[config.mk]
export PLATFORM = asap7
export DESIGN_NAME = hazard_ctrl
export DESIGN_NICKNAME = d
export VERILOG_FILES = /design/src/rtl/hazard_ctrl.sv
export SDC_FILE = /design/constraint.sdc
export NUM_CORES = 1
export LEC_CHECK = 0
export BUFFER_PORTS_ARGS = -buffer_cell BUFx3_ASAP7_75t_R
export CELL_PAD_IN_SITES_DETAIL_PLACEMENT = 0
export CELL_PAD_IN_SITES_GLOBAL_PLACEMENT = 2
export CORE_MARGIN = 2.5
export CORE_UTILIZATION = 35
export CORNER = BC
export CTS_CLUSTER_SIZE = 20
export DETAILED_ROUTE_END_ITERATION = 8
export PLACE_DENSITY = 0.91
export SYNTH_ARGS = -nofsm -noshare
export SYNTH_HDL_FRONTEND = slang
export SYNTH_SLANG_ARGS = --single-unit
[constraint.sdc]
# times in ps, capacitances in fF
create_clock -name clk -period 420 [get_ports clk]
set_input_delay 105 -clock clk [delete_from_list [all_inputs] [get_ports clk]]
set_output_delay 105 -clock clk [all_outputs]
set_load 5 [all_outputs]
[src/rtl/hazard_ctrl.sv]
// rtl/hazard_ctrl.sv - pipeline hazard unit: load-use/branch/memory-wait stalls, flushes and operand forwarding
module hazard_ctrl #(
    parameter int unsigned TIMEOUT = 255
) (
    input  logic        clk,
    input  logic        rst,
    input  logic [4:0]  Rs1D,
    input  logic [4:0]  Rs2D,
    input  logic [4:0]  Rs1E,
    input  logic [4:0]  Rs2E,
    input  logic [4:0]  RdE,
    input  logic [4:0]  RdM,
    input  logic [4:0]  RdW,
    input  logic        RegWriteM,
    input  logic        RegWriteW,
    input  logic [1:0]  ResultSrcE,
    input  logic        PCSrcE,
    input  logic        MemAccessM,
    input  logic        mem_ready,
    output logic        StallF,
    output logic        StallD,
    output logic        StallE,
    output logic        StallM,
    output logic        FlushD,
    output logic        FlushE,
    output logic        FlushW,
    output logic [1:0]  ForwardAE,
    output logic [1:0]  ForwardBE,
    output logic        mem_err,
    output logic [31:0] stall_cnt
);

    typedef enum logic {IDLE, WAIT} state_t;

    localparam logic [7:0] TMO = TIMEOUT[7:0];

    state_t     state;
    state_t     state_nxt;
    logic [7:0] wcnt;
    logic [7:0] wcnt_nxt;
    logic       err_nxt;
    logic       mem_stall_raw;
    logic       lw_stall_raw;
    logic       mem_stall;
    logic       lw_stall;

    always_comb begin
        state_nxt     = state;
        wcnt_nxt      = wcnt;
        err_nxt       = 1'b0;
        mem_stall_raw = 1'b0;
        case (state)
            IDLE: begin
                if (MemAccessM && !mem_ready) begin
                    state_nxt     = WAIT;
                    wcnt_nxt      = 8'd1;
                    mem_stall_raw = 1'b1;
                end
            end
            WAIT: begin
                if (mem_ready) begin
                    state_nxt = IDLE;
                end else if (wcnt == TMO) begin
                    // Give up on the access; the stall releases this cycle, error pulses next.
                    state_nxt = IDLE;
                    err_nxt   = 1'b1;
                end else begin
                    wcnt_nxt      = wcnt + 8'd1;
                    mem_stall_raw = 1'b1;
                end
            end
            default: state_nxt = IDLE;
        endcase
    end

    assign lw_stall_raw = (ResultSrcE == 2'b01) && (RdE != 5'd0) &&
                          ((RdE == Rs1D) || (RdE == Rs2D));

    // Hazard outputs are forced quiet while reset is held.
    assign mem_stall = mem_stall_raw && !rst;
    assign lw_stall  = lw_stall_raw && !rst;

    assign StallF = lw_stall || mem_stall;
    assign StallD = lw_stall || mem_stall;
    assign StallE = mem_stall;
    assign StallM = mem_stall;
    assign FlushD = PCSrcE && !rst && !mem_stall;
    assign FlushE = (lw_stall || (PCSrcE && !rst)) && !mem_stall;
    assign FlushW = mem_stall;

    function automatic logic [1:0] fwd_sel(input logic [4:0] rs);
        if (RegWriteM && (RdM != 5'd0) && (RdM == rs))
            return 2'b10;
        else if (RegWriteW && (RdW != 5'd0) && (RdW == rs))
            return 2'b01;
        else
            return 2'b00;
    endfunction

    assign ForwardAE = fwd_sel(Rs1E);
    assign ForwardBE = fwd_sel(Rs2E);

    always_ff @(posedge clk) begin
        if (rst) begin
            state     <= IDLE;
            wcnt      <= 8'd0;
            mem_err   <= 1'b0;
            stall_cnt <= 32'd0;
        end else begin
            state   <= state_nxt;
            wcnt    <= wcnt_nxt;
            mem_err <= err_nxt;
            if (StallF && (stall_cnt != 32'hFFFF_FFFF))
                stall_cnt <= stall_cnt + 32'd1;
        end
    end

endmodule

* After elaboration in Yosys (flattened, before gate mapping)
Cells that the tools add are included.
** Storage, ports and cells
- Memory bits (writable) :: 0
- Output and inout port bits :: 44
- ROM bits :: 0
- Memories kept :: 0
- Logic and storage cells :: 58
- Bits in registers :: 42
- Bits in latches :: 0
- Bits of input ports :: 44
** Operators by class
- Shift operators :: 0
- Reductions and logical operators :: 26
- Equal/unequal tests :: 12
- Multiply operators :: 0
- Mux-type cells :: 13
- Divide/modulo/power cells :: 0
- Add/sub/neg operators :: 2
- $lt $le $gt $ge :: 0
- Bitwise logic cells :: 1
** Operators with widths (count)
- 32-bit by 1-bit adder with 32-bit output (second input constant) :: 1
- 32-bit inequality test (second input constant) :: 1
- 5-bit == test :: 6
- 8-bit two-way mux :: 3
- 8-bit case mux with 2 select lines :: 1
- 1-bit logical AND :: 15
- 5-bit nonzero test :: 3
- 8-bit by 1-bit adder with 8-bit output (second input constant) :: 1
- 8-bit == test (second input constant) :: 1
- 1-bit two-way mux :: 6
- 2-bit inequality test (second input constant) :: 3
- 2-bit two-way mux :: 2
- 1-bit zero test :: 3
- 1-bit logical OR :: 3
- 3-bit AND reduction :: 1
- 3-bit OR reduction :: 1
- 2-bit by 1-bit == test with 1-bit output (second input constant) :: 1
- 1-bit case mux with 2 select lines :: 1
- 1-bit inverter :: 1

* Depth between registers and ports, before layout
Gate-level depths: netlist of run 1.
- Word-level depth :: 7
- Depth in mapped cells :: 9
- Gate-level depth less buffers :: 6

* Worst setup path after synthesis of run 1
No wires, ideal clock.
- Kind :: input to output
- From :: in RdE[0]
- To :: out StallF
- Data arrival time :: 245.3 ps
- Setup slack :: 69.7 ps
- Path buffers :: 2
- Cell stages on the path :: 6
- Cells stage by stage :: XNOR2x2 > AND5x1 > OA21x2 > OA21x2 > BUFx2 > BUFx2
** On the way
- Longest elaborated chain between the ends :: 5
** RTL lines
- start: declaration :: RTL line 11 : input logic [4:0] RdE,
- 5-bit == test / 5-bit nonzero test (equally long branches) :: RTL line 77, 76
- 1-bit logical OR / 1-bit logical AND (equally long branches) :: RTL line 77, 76
- 1-bit logical AND (*) :: RTL line 76 : assign lw_stall_raw = (ResultSrcE == 2'b01) && (RdE != 5'd0) &&
- 1-bit logical AND (*) :: RTL line 81 : assign lw_stall = lw_stall_raw && !rst;
- 1-bit logical OR (*)
- end: declaration :: RTL line 20 : output logic StallF,
Every way passes the cells marked *; elsewhere a longest branch is shown, timed or not.

* Final worst setup path of run 1
- From :: reg wcnt[0]
- To :: out StallF
** On the way
- Longest elaborated chain between the ends :: 6
** RTL lines
- start: declaration :: RTL line 39 : logic [7:0] wcnt;
- start signal: assignment :: RTL line 111 : wcnt <= wcnt_nxt;
- 8-bit == test :: RTL line 63 : end else if (wcnt == TMO) begin
- 1-bit two-way mux :: RTL line 63
- 1-bit two-way mux :: RTL line 61 : if (mem_ready) begin
- 1-bit case mux with 2 select lines :: RTL line 52 : case (state)
- 1-bit logical AND :: RTL line 80 : assign mem_stall = mem_stall_raw && !rst;
- 1-bit logical OR :: RTL line 83 : assign StallF = lw_stall || mem_stall;
No other way between the ends.

==> impl_metrics.py, run 1 <==
metrics = {
    "clock_tree": {
        "cts_made_buffers": 5,
        "cts_setup_buffers": 0,
        "post_cts_resized": 0,
        "cts_buffer_depth": 2,
        "clkTransAtPathRegs_ps": 30,
        "cts.sinks": 42,
        "cts_hold_buf": 0,
        "cts_tree": "built",
        "root_buffer": "BUFx2",
        "htree_levels": 2,
        "clock_latency_ps": 41,
    },
    "final_layout": {
        "multi_input_area_um2": 23.61,
        "drive_above_1_share_pct": 44.04,
        "nets": 429,
        "regArea_um2": 12.25,
        "fillCellCount": 578,
        "antenna_cells": 0,
        "syn_to_final_growth_pct": 23.48,
    },
    "setup_path": {
        "startpoint": "wcnt[0]",
        "endpoint": "StallF",
        "crit_arrival_ps": 251,
        "startpoint_type": "flip-flop",
        "cp.required_ps": 315,
        "path_class": "flip-flop to output port",
        "ff2ff_setup_slack_ps": 128,
        "r2r_start": "stall_cnt[3]",
        "ff2ff_path_depth": 6,
        "crit_fanout": 11,
        "cp-end-kind": "output port",
        "r2r-end": "stall_cnt[19]",
    },
    "timing": {
        "setup_violations": 0,
        "finalWorstSetupSlack_ps": 64.00,
        "worstMarginPinSlew_ps": 76.73,
        "timing.final.crit_share_pct": 84.76,
        "max_freq_mhz": 2809,
        "drv_slew": 0,
        "skew_ps": 4.263,
        "finalHoldViolations": 0,
        "tns_ps": 0,
        "rsz0062_at_grt": "no",
        "min_period_ps": 356.0,
        "slew_headroom_pct": 76.02,
    },
    "synth": {
        "synth_top_area_cell": "DFFHQNx1",
        "synth_async_sr_flop_share_pct": 0,
        "yosysMostFrequentCell": "DFFHQNx1",
        "synth_ff_type": "DFFHQNx1",
        "synth_cell_types": 31,
        "synthTopCellsByArea": "DFFHQNx1, XNOR2x2, OR3x1",
        "syn_area_um2": 39.12,
        "yosys-top-cells-count": "DFFHQNx1, INVx1, XNOR2x2",
        "syn_inst": 306,
        "synth_top_area_share_pct": 31.31,
        "yosysWarningCount": 1,
        "syn_area_per_cell_um2": 0.1278,
        "ys_seq_area_share_pct": 31.31,
        "synth.net_count": 350,
        "synth_seq_cells": 42,
    },
    "detailed_routing": {
        "wl_per_cell_um": 2.071,
        "drt_iter0_drc": 51,
        "first_pass_iters": 3,
        "drtAntennaViolNets": 0,
        "routed_wirelength_um": 957,
        "remaining_drc_errors": 0,
        "viasPerCell": 6.481,
        "vias": 2994,
    },
    "power_and_ir_drop": {
        "peakVddDrop_uv": 1888,
        "power_density_nw_per_um2": 6271,
        "power.leakage_nw": 31.65,
    },
    "floorplan": {
        "initial_core_util_pct": 36.21,
        "die_w_um": 15.57,
        "die_y_um": 15.57,
        "io_pins": 88,
        "row_count": 38,
        "die-area_um2": 242.5,
        "coreArea_um2": 108.0,
    },
    "placed_design": {
        "gp_congestion": 0.5411,
        "place_hpwl_um": 801.6,
        "io_buffers": 87,
        "place_ws_ps": 68.61,
    },
    "grt": {
        "grt_max_degree": 24,
        "grt_pass1_vias": 2895,
        "overflow": 0,
        "grt_usage_pct": 4.729,
        "grt_pass1_wl_mm": 1.511,
    },
    "worst_hold_path": {
        "min_path_type": "flip-flop to flip-flop",
        "min_path_cells": 1,
    },
    "job": {
        "cap_violations": 0,
    },
    "run_status": {
        "outcome": "completed",
    },
}
sequential cells by signal, indices dropped and copies added, names as in the netlist:
register and flops:
wcnt 8, state 1, stall_cnt 32, mem_err 1
cells in the final DEF (no fill, tap or decap), drive strengths merged:
cell type  synthesis  final
BUF               16     96
DFFHQN            42     42
INV               40     40
XNOR2             30     30
OR3               23     23
AND3              22     22
OR4               17     17
NOR2              15     15
AO21              14     14
OA21              12     12
OR2               10     10
NAND2              7      7
OA211              7      7
AND2               7      7
OR5                6      6
OAI21              6      6
AOI221             6      6
AOI21              5      5
NOR3               5      5
AOI211             5      5
AND4               4      4
AND5               4      4
XOR2               2      2
AO211              1      1
report_power, final:
part | switching [W] | total [W] | leakage [nW] | internal (W)
Sequential | 0.00000142 | 0.000152 | 6.92 | 0.000151
Clock | 0.0000506 | 0.0000916 | 0.576 | 0.0000410
Combinational | 0.0000254 | 0.0000589 | 24.2 | 0.0000334
critical path, stage by stage, from the launching register on:
cell,delay [ps]
DFFHQNx1,52
OR5x1,38
OR4x1,36
AO21x1,27
OA21x2,31
BUFx3,23
cells by family after synthesis:
group | count (synthesis) | synth area share (%)
AOI/OAI and AO/OA | 56 | 17.59
and+or+nand+nor | 120 | 29.63
DFF | 42 | 31.31
xor gates and xnor gates | 32 | 13.12
buffers and inverters | 56 | 8.349
how the worst min path moves through the flow:
stage | startpoint | end
after CTS | wcnt[7] | wcnt[7]
after floorplan | wcnt[7] | wcnt[7]
after detailed placement | wcnt[7] | wcnt[7]
final | wcnt[7] | wcnt[7]
after global placement | wcnt[4] | wcnt[4]
after global routing | wcnt[4] | wcnt[4]
final cells by class:
| type | instances | share of cell area [%] |
|---|---|---|
| multi-input combinational | 208 | 48.87 |
| tap | 76 | 4.588 |
| inverter | 40 | 3.622 |
| sequential | 42 | 25.35 |
| timing repair buffer | 88 | 15.94 |
| clock buffer | 8 | 1.630 |
routing by layer:
metal / track usage, % / wire length [um] / vias up
M4: 5.022 / 185 / 36
M7: 0 / 0 / -
M5: 1.355 / 34 / 0
M2: 8.559 / 331 / 1551
M3: 8.481 / 406 / 185
M6: 0 / 0 / 0
M1: - / - / 1222
metrics by stage:
stage | hold WS, ps | power [W] | area [um2] | util (%) | std cells
finish | 37.02 | 0.0003029 | 48.30 | 44.71 | 462
detailed placement | 36.05 | 0.0002178 | 47.52 | 43.98 | 454
global placement | 35.56 | 0.0002173 | 47.52 | 43.98 | 454
floorplan | 34.60 | 0.0001983 | 39.12 | - | 306
CTS | 37.21 | 0.0003043 | 48.30 | 44.71 | 462
global route | 39.01 | 0.0003107 | 48.30 | 44.71 | 462
Power figures use the tool's default switching activity.
==> inputs of run 2 (changes only) <==
CORE_UTILIZATION = 33   (was 35)
PLACE_DENSITY = 0.86   (was 0.91)
clock period = 330 ps   (was 420 ps; I/O delays follow)
==> run 2 against run 1 <==
  * Critical path depth did not move
  * Critical path type unchanged
  * Global-route usage about the same
  * Power grew 32%
  * Critical endpoint is now StallD
  * Flip-flop and latch count unchanged
  * Non-clock buffer count increased by 3
  * Highest routed layer unchanged
  * Clock-buffer cell count unchanged
  * Sequential share of layout area is 0.24 points lower
==> impl_metrics.py, run 2 (same netlist as run 1, synthesis figures left out) <==
metrics = {
    "setup_path": {
        "cpPeakStageDelay_ps": 48,
        "r2r_start": "stall_cnt[13]",
        "cp.depth": 5,
        "crit_arrival_ps": 238,
        "crit_chain": "OR5x1, OR4x1, AO21x1, OA21x2, BUFx3",
        "ff2ff_path_depth": 6,
        "cp.required_ps": 248,
        "crit_fanout": 6,
        "ff2ff_setup_slack_ps": 57,
        "cp_top_family": "simple AND/OR/NAND/NOR gates",
        "cp-end-kind": "output port",
        "startpoint_type": "flip-flop",
        "startpoint": "wcnt[2]",
        "slowest_stage": "DFFHQNx1",
        "critPathBufInv": 1,
        "path_class": "flip-flop to output port",
    },
    "clock_tree": {
        "post_cts_resized": 0,
        "cts_tree": "built",
        "cts_hold_buf": 0,
        "root_buffer": "BUFx4",
        "cts_setup_buffers": 0,
        "cts.sinks": 42,
        "htree_levels": 2,
        "clkTransAtPathRegs_ps": 17,
        "cts_buffer_depth": 2,
        "clock_latency_ps": 42,
        "cts_made_buffers": 5,
    },
    "final_layout": {
        "top_regs": "stall_cnt: 32 flops, wcnt: 8 flops",
        "max_flop_register": "stall_cnt",
        "largest_reg_flops": 32,
        "drive_above_1_share_pct": 44.47,
        "regArea_um2": 12.25,
        "syn_to_final_growth_pct": 24.67,
        "antenna_cells": 0,
        "nets": 432,
        "layout_common_cells": "BUFx3, DFFHQNx1, INVx1, XNOR2x2, OR3x1",
        "multi_input_area_um2": 23.61,
        "fillCellCount": 631,
        "layout_commonest_cell": "BUFx3",
    },
    "power_and_ir_drop": {
        "peakVddDrop_uv": 3452,
        "power_frac_seq_pct": 48.4,
        "power.leakage_nw": 32.21,
        "power_frac_comb_pct": 18.8,
        "p_clk_share_pct": 32.8,
        "switching_share_pct": 24.40,
        "intPower_w": 0.0003033,
        "power_density_nw_per_um2": 8227,
        "p_sw_w": 0.00009789,
    },
    "grt": {
        "grt_usage_pct": 4.718,
        "grt_pass1_wl_mm": 1.539,
        "grt_pass1_vias": 3027,
        "grt_max_degree": 24,
        "overflow": 0,
    },
    "detailed_routing": {
        "drt_iter0_drc": 43,
        "first_pass_iters": 4,
        "viasPerCell": 6.478,
        "drtAntennaViolNets": 0,
        "routed_wirelength_um": 975,
        "remaining_drc_errors": 0,
        "wl_per_cell_um": 2.088,
        "vias": 3025,
    },
    "run_status": {
        "outcome": "completed",
    },
    "timing": {
        "timing.final.crit_share_pct": 97.00,
        "finalWorstSetupSlack_ps": 9.891,
        "hold_ws_ps": 36.06,
        "min_period_ps": 320.1,
        "finalHoldViolations": 0,
        "slew_headroom_pct": 72.72,
        "max_freq_mhz": 3124,
        "skew_ps": 2.755,
        "tns_ps": 0,
        "worstMarginPinSlew_ps": 87.30,
        "setup_violations": 0,
        "rsz0062_at_grt": "no",
        "drv_slew": 0,
    },
    "job": {
        "cap_violations": 0,
    },
    "floorplan": {
        "row_count": 39,
        "initial_core_util_pct": 34.40,
        "coreArea_um2": 113.7,
        "die_w_um": 15.89,
        "die-area_um2": 252.4,
        "io_pins": 88,
        "die_y_um": 15.89,
    },
    "worst_hold_path": {
        "hold_start": "wcnt[4]",
        "min_path_cells": 1,
        "min_path_type": "flip-flop to flip-flop",
    },
    "placed_design": {
        "place_hpwl_um": 814,
        "io_buffers": 87,
        "gp_congestion": 0.5347,
        "place_ws_ps": 32.95,
    },
}
-- run 2: path summary, 6_finish.rpt --
check	to
worst max-delay path	StallD
worst min register to register	wcnt[4]
worst min-delay path	wcnt[4]
worst max register to register	stall_cnt[2]
-- run 2: cell type report --
cell class / count / share of cell area (%)
multi-input combinational: 208 / 48.40
sequential: 42 / 25.11
timing repair buffer: 91 / 16.32
tap: 78 / 4.664
inverter: 40 / 3.587
clock buffer: 8 / 1.913
-- run 2: metal layers --
metal  up-vias  share of wire (%)  routed length [um]  track usage [%]
M1        1228                  -                   -                -
M2        1600                 34                 332            8.533
M3         163                 43                 417            8.604
M4          34                 19                 184            4.858
M5           0                4.0                  39            1.376
M6           0                  0                   0                0
M7           -                  0                   0                0
-- run 2: worst register-to-register path, stage by stage, from the launching register on --
cell and delay, ps:
DFFHQNx1 52, OR4x1 42, OR4x2 39, OR3x1 27, OA211x2 50, AO21x1 39, OA211x2 25
-- run 2: power groups by stage --
stage / combinational, W / clock [W] / sequential [W]
6_report: 0.0000753 / 0.000132 / 0.000194
5_1_grt: 0.0000782 / 0.000139 / 0.000194
4_1_cts: 0.0000759 / 0.000134 / 0.000194
3_5_place_dp: 0.0000759 / 0 / 0.000202
3_3_place_gp: 0.0000755 / 0 / 0.000202
2_1_floorplan: 0.0000509 / 0 / 0.000201
-- run 2: through the flow --
| step | area [um2] | cells | utilization, % | power [W] |
|---|---|---|---|---|
| 2_1_floorplan | 39.12 | 306 | - | 0.0002524 |
| 3_3_place_gp | 47.84 | 459 | 42.06 | 0.0002772 |
| 3_5_place_dp | 47.84 | 459 | 42.06 | 0.0002776 |
| 4_1_cts | 48.77 | 467 | 42.88 | 0.0004042 |
| 5_1_grt | 48.77 | 467 | 42.88 | 0.0004111 |
| 6_report | 48.77 | 467 | 42.88 | 0.0004012 |
==> inputs of run 3 (changes only) <==
RECOVER_POWER = 100   (was not set)
==> run 3 against run 2 <==
  * Die area unchanged
  * Clock skew down 0.097 ps
  * Clock-buffer cell count unchanged
  * Wire length is the same
  * Setup slack gained 0.29 ps
  * Non-clock buffer count did not move
  * Via count fell by 0.40%
  * Design area fell by 1.3%
  * Combinational power fell by 0.7%
  * Critical path type unchanged
  * Largest power group unchanged
==> impl_metrics.py, run 3 (same netlist as run 1, synthesis figures left out) <==
metrics = {
    "final_layout": {
        "largest_reg_flops": 32,
        "nets": 432,
        "syn_to_final_growth_pct": 23.07,
        "layout_commonest_cell": "BUFx3",
        "antenna_cells": 0,
        "max_flop_register": "stall_cnt",
        "final_util_pct": 42.33,
        "top_regs": "stall_cnt: 32 flops, wcnt: 8 flops",
        "fillCellCount": 640,
        "layout_common_cells": "BUFx3, DFFHQNx1, INVx1, BUFx2, XNOR2x2",
        "post-route-cell-area_um2": 48.14,
        "drive_above_1_share_pct": 44.47,
    },
    "clock_tree": {
        "root_buffer": "BUFx4",
        "cts_made_buffers": 5,
        "cts_hold_buf": 0,
        "post_cts_resized": 0,
        "htree_levels": 2,
        "cts_setup_buffers": 0,
        "clock_latency_ps": 42,
        "cts_buffer_depth": 2,
        "cts_tree": "built",
        "cts.sinks": 42,
        "clkTransAtPathRegs_ps": 17,
    },
    "grt": {
        "grt_max_degree": 24,
        "overflow": 0,
        "grt_pass1_vias": 3027,
        "grt_pass1_wl_mm": 1.539,
        "grt_usage_pct": 4.718,
    },
    "timing": {
        "drv_slew": 0,
        "max_freq_mhz": 3127,
        "min_period_ps": 319.8,
        "finalHoldViolations": 0,
        "setup_violations": 0,
        "tns_ps": 0,
        "skew_ps": 2.659,
        "hold_ws_ps": 36.06,
        "timing.final.crit_share_pct": 96.91,
        "slew_headroom_pct": 72.64,
        "rsz0062_at_grt": "no",
        "worstMarginPinSlew_ps": 87.55,
    },
    "floorplan": {
        "initial_core_util_pct": 34.40,
        "die_w_um": 15.89,
        "row_count": 39,
        "die_y_um": 15.89,
        "io_pins": 88,
        "die-area_um2": 252.4,
        "coreArea_um2": 113.7,
    },
    "power_and_ir_drop": {
        "power.total_w": 0.0004005,
        "power.leakage_nw": 30.79,
        "power_density_nw_per_um2": 8319,
        "peakVddDrop_uv": 3869,
    },
    "placed_design": {
        "place_area_um2": 47.84,
        "gp_congestion": 0.5347,
        "place_hpwl_um": 814,
        "io_buffers": 87,
    },
    "setup_path": {
        "crit_arrival_ps": 237,
        "crit_chain": "OR5x1, OR4x1, AO21x1, OA21x2, BUFx3",
        "cp.required_ps": 248,
        "slowest_stage": "DFFHQNx1",
        "crit_fanout": 6,
        "cp-end-kind": "output port",
        "startpoint_type": "flip-flop",
        "cpPeakStageDelay_ps": 48,
        "path_class": "flip-flop to output port",
    },
    "detailed_routing": {
        "wl_per_cell_um": 2.088,
        "drt_iter0_drc": 39,
        "remaining_drc_errors": 0,
        "routed_wirelength_um": 975,
        "viasPerCell": 6.452,
        "drtAntennaViolNets": 0,
        "vias": 3013,
        "first_pass_iters": 4,
    },
    "worst_hold_path": {
        "min_path_type": "flip-flop to flip-flop",
    },
    "run_status": {
        "outcome": "completed",
    },
    "job": {
        "cap_violations": 0,
    },
}
## run 3: cell types whose count changed in the layout (fill, tap and decap cells not counted)
| cell | delta |
|---|---|
| BUFx2 | +39 |
| BUFx3 | -39 |
| AND2x2 | +1 |
| AND2x4 | -1 |
## run 3: critical path: cells and delay by family (launching register included)
family / cells / cell delay [ps]
and+or+nand+nor: 2 / 75
AOI/OAI and AO/OA: 2 / 51
DFF: 1 / 48
buffers and inverters: 1 / 20
## run 3: metrics by stage
stage          setup slack (ps)  std cells
5_1_grt                  0.9143        467
6_report                  10.18        467
3_3_place_gp              33.97        459
4_1_cts                   7.996        467
2_1_floorplan             24.74        306
3_5_place_dp              32.95        459
## run 3: path summary, 6_finish.rpt
check	startpoint	slack (ps)	to	cells past startpoint
max	wcnt[2]	10	StallD	5
min	wcnt[4]	36	wcnt[4]	1
min reg2reg	wcnt[4]	36	wcnt[4]	1
max reg2reg	stall_cnt[14]	58	stall_cnt[2]	6
## run 3: area by class of cell
cell class	instances	area, um2	area share (%)
Tap cell	78	2.274	4.724
Sequential cell	42	12.25	25.44
Timing Repair Buffer	91	7.392	15.35
Multi-Input combinational cell	208	23.55	48.91
Clock buffer	8	0.9331	1.938
Inverter	40	1.750	3.634
## run 3: metal layers
layer  vias to the layer above  global-route usage, %  wire, um
M7                           -                      0         0
M6                           0                      0         0
M5                           0                  1.376        37
M4                          34                  4.858       184
M3                         168                  8.604       419
M2                        1583                  8.533       333
M1                        1228                      -         -
## run 3: report_power, final
group	internal [W]	switching [W]
Clock	0.0000679	0.0000635
Sequential	0.000193	0.00000176
Combinational	0.0000425	0.0000323
Total	0.000303	0.0000976
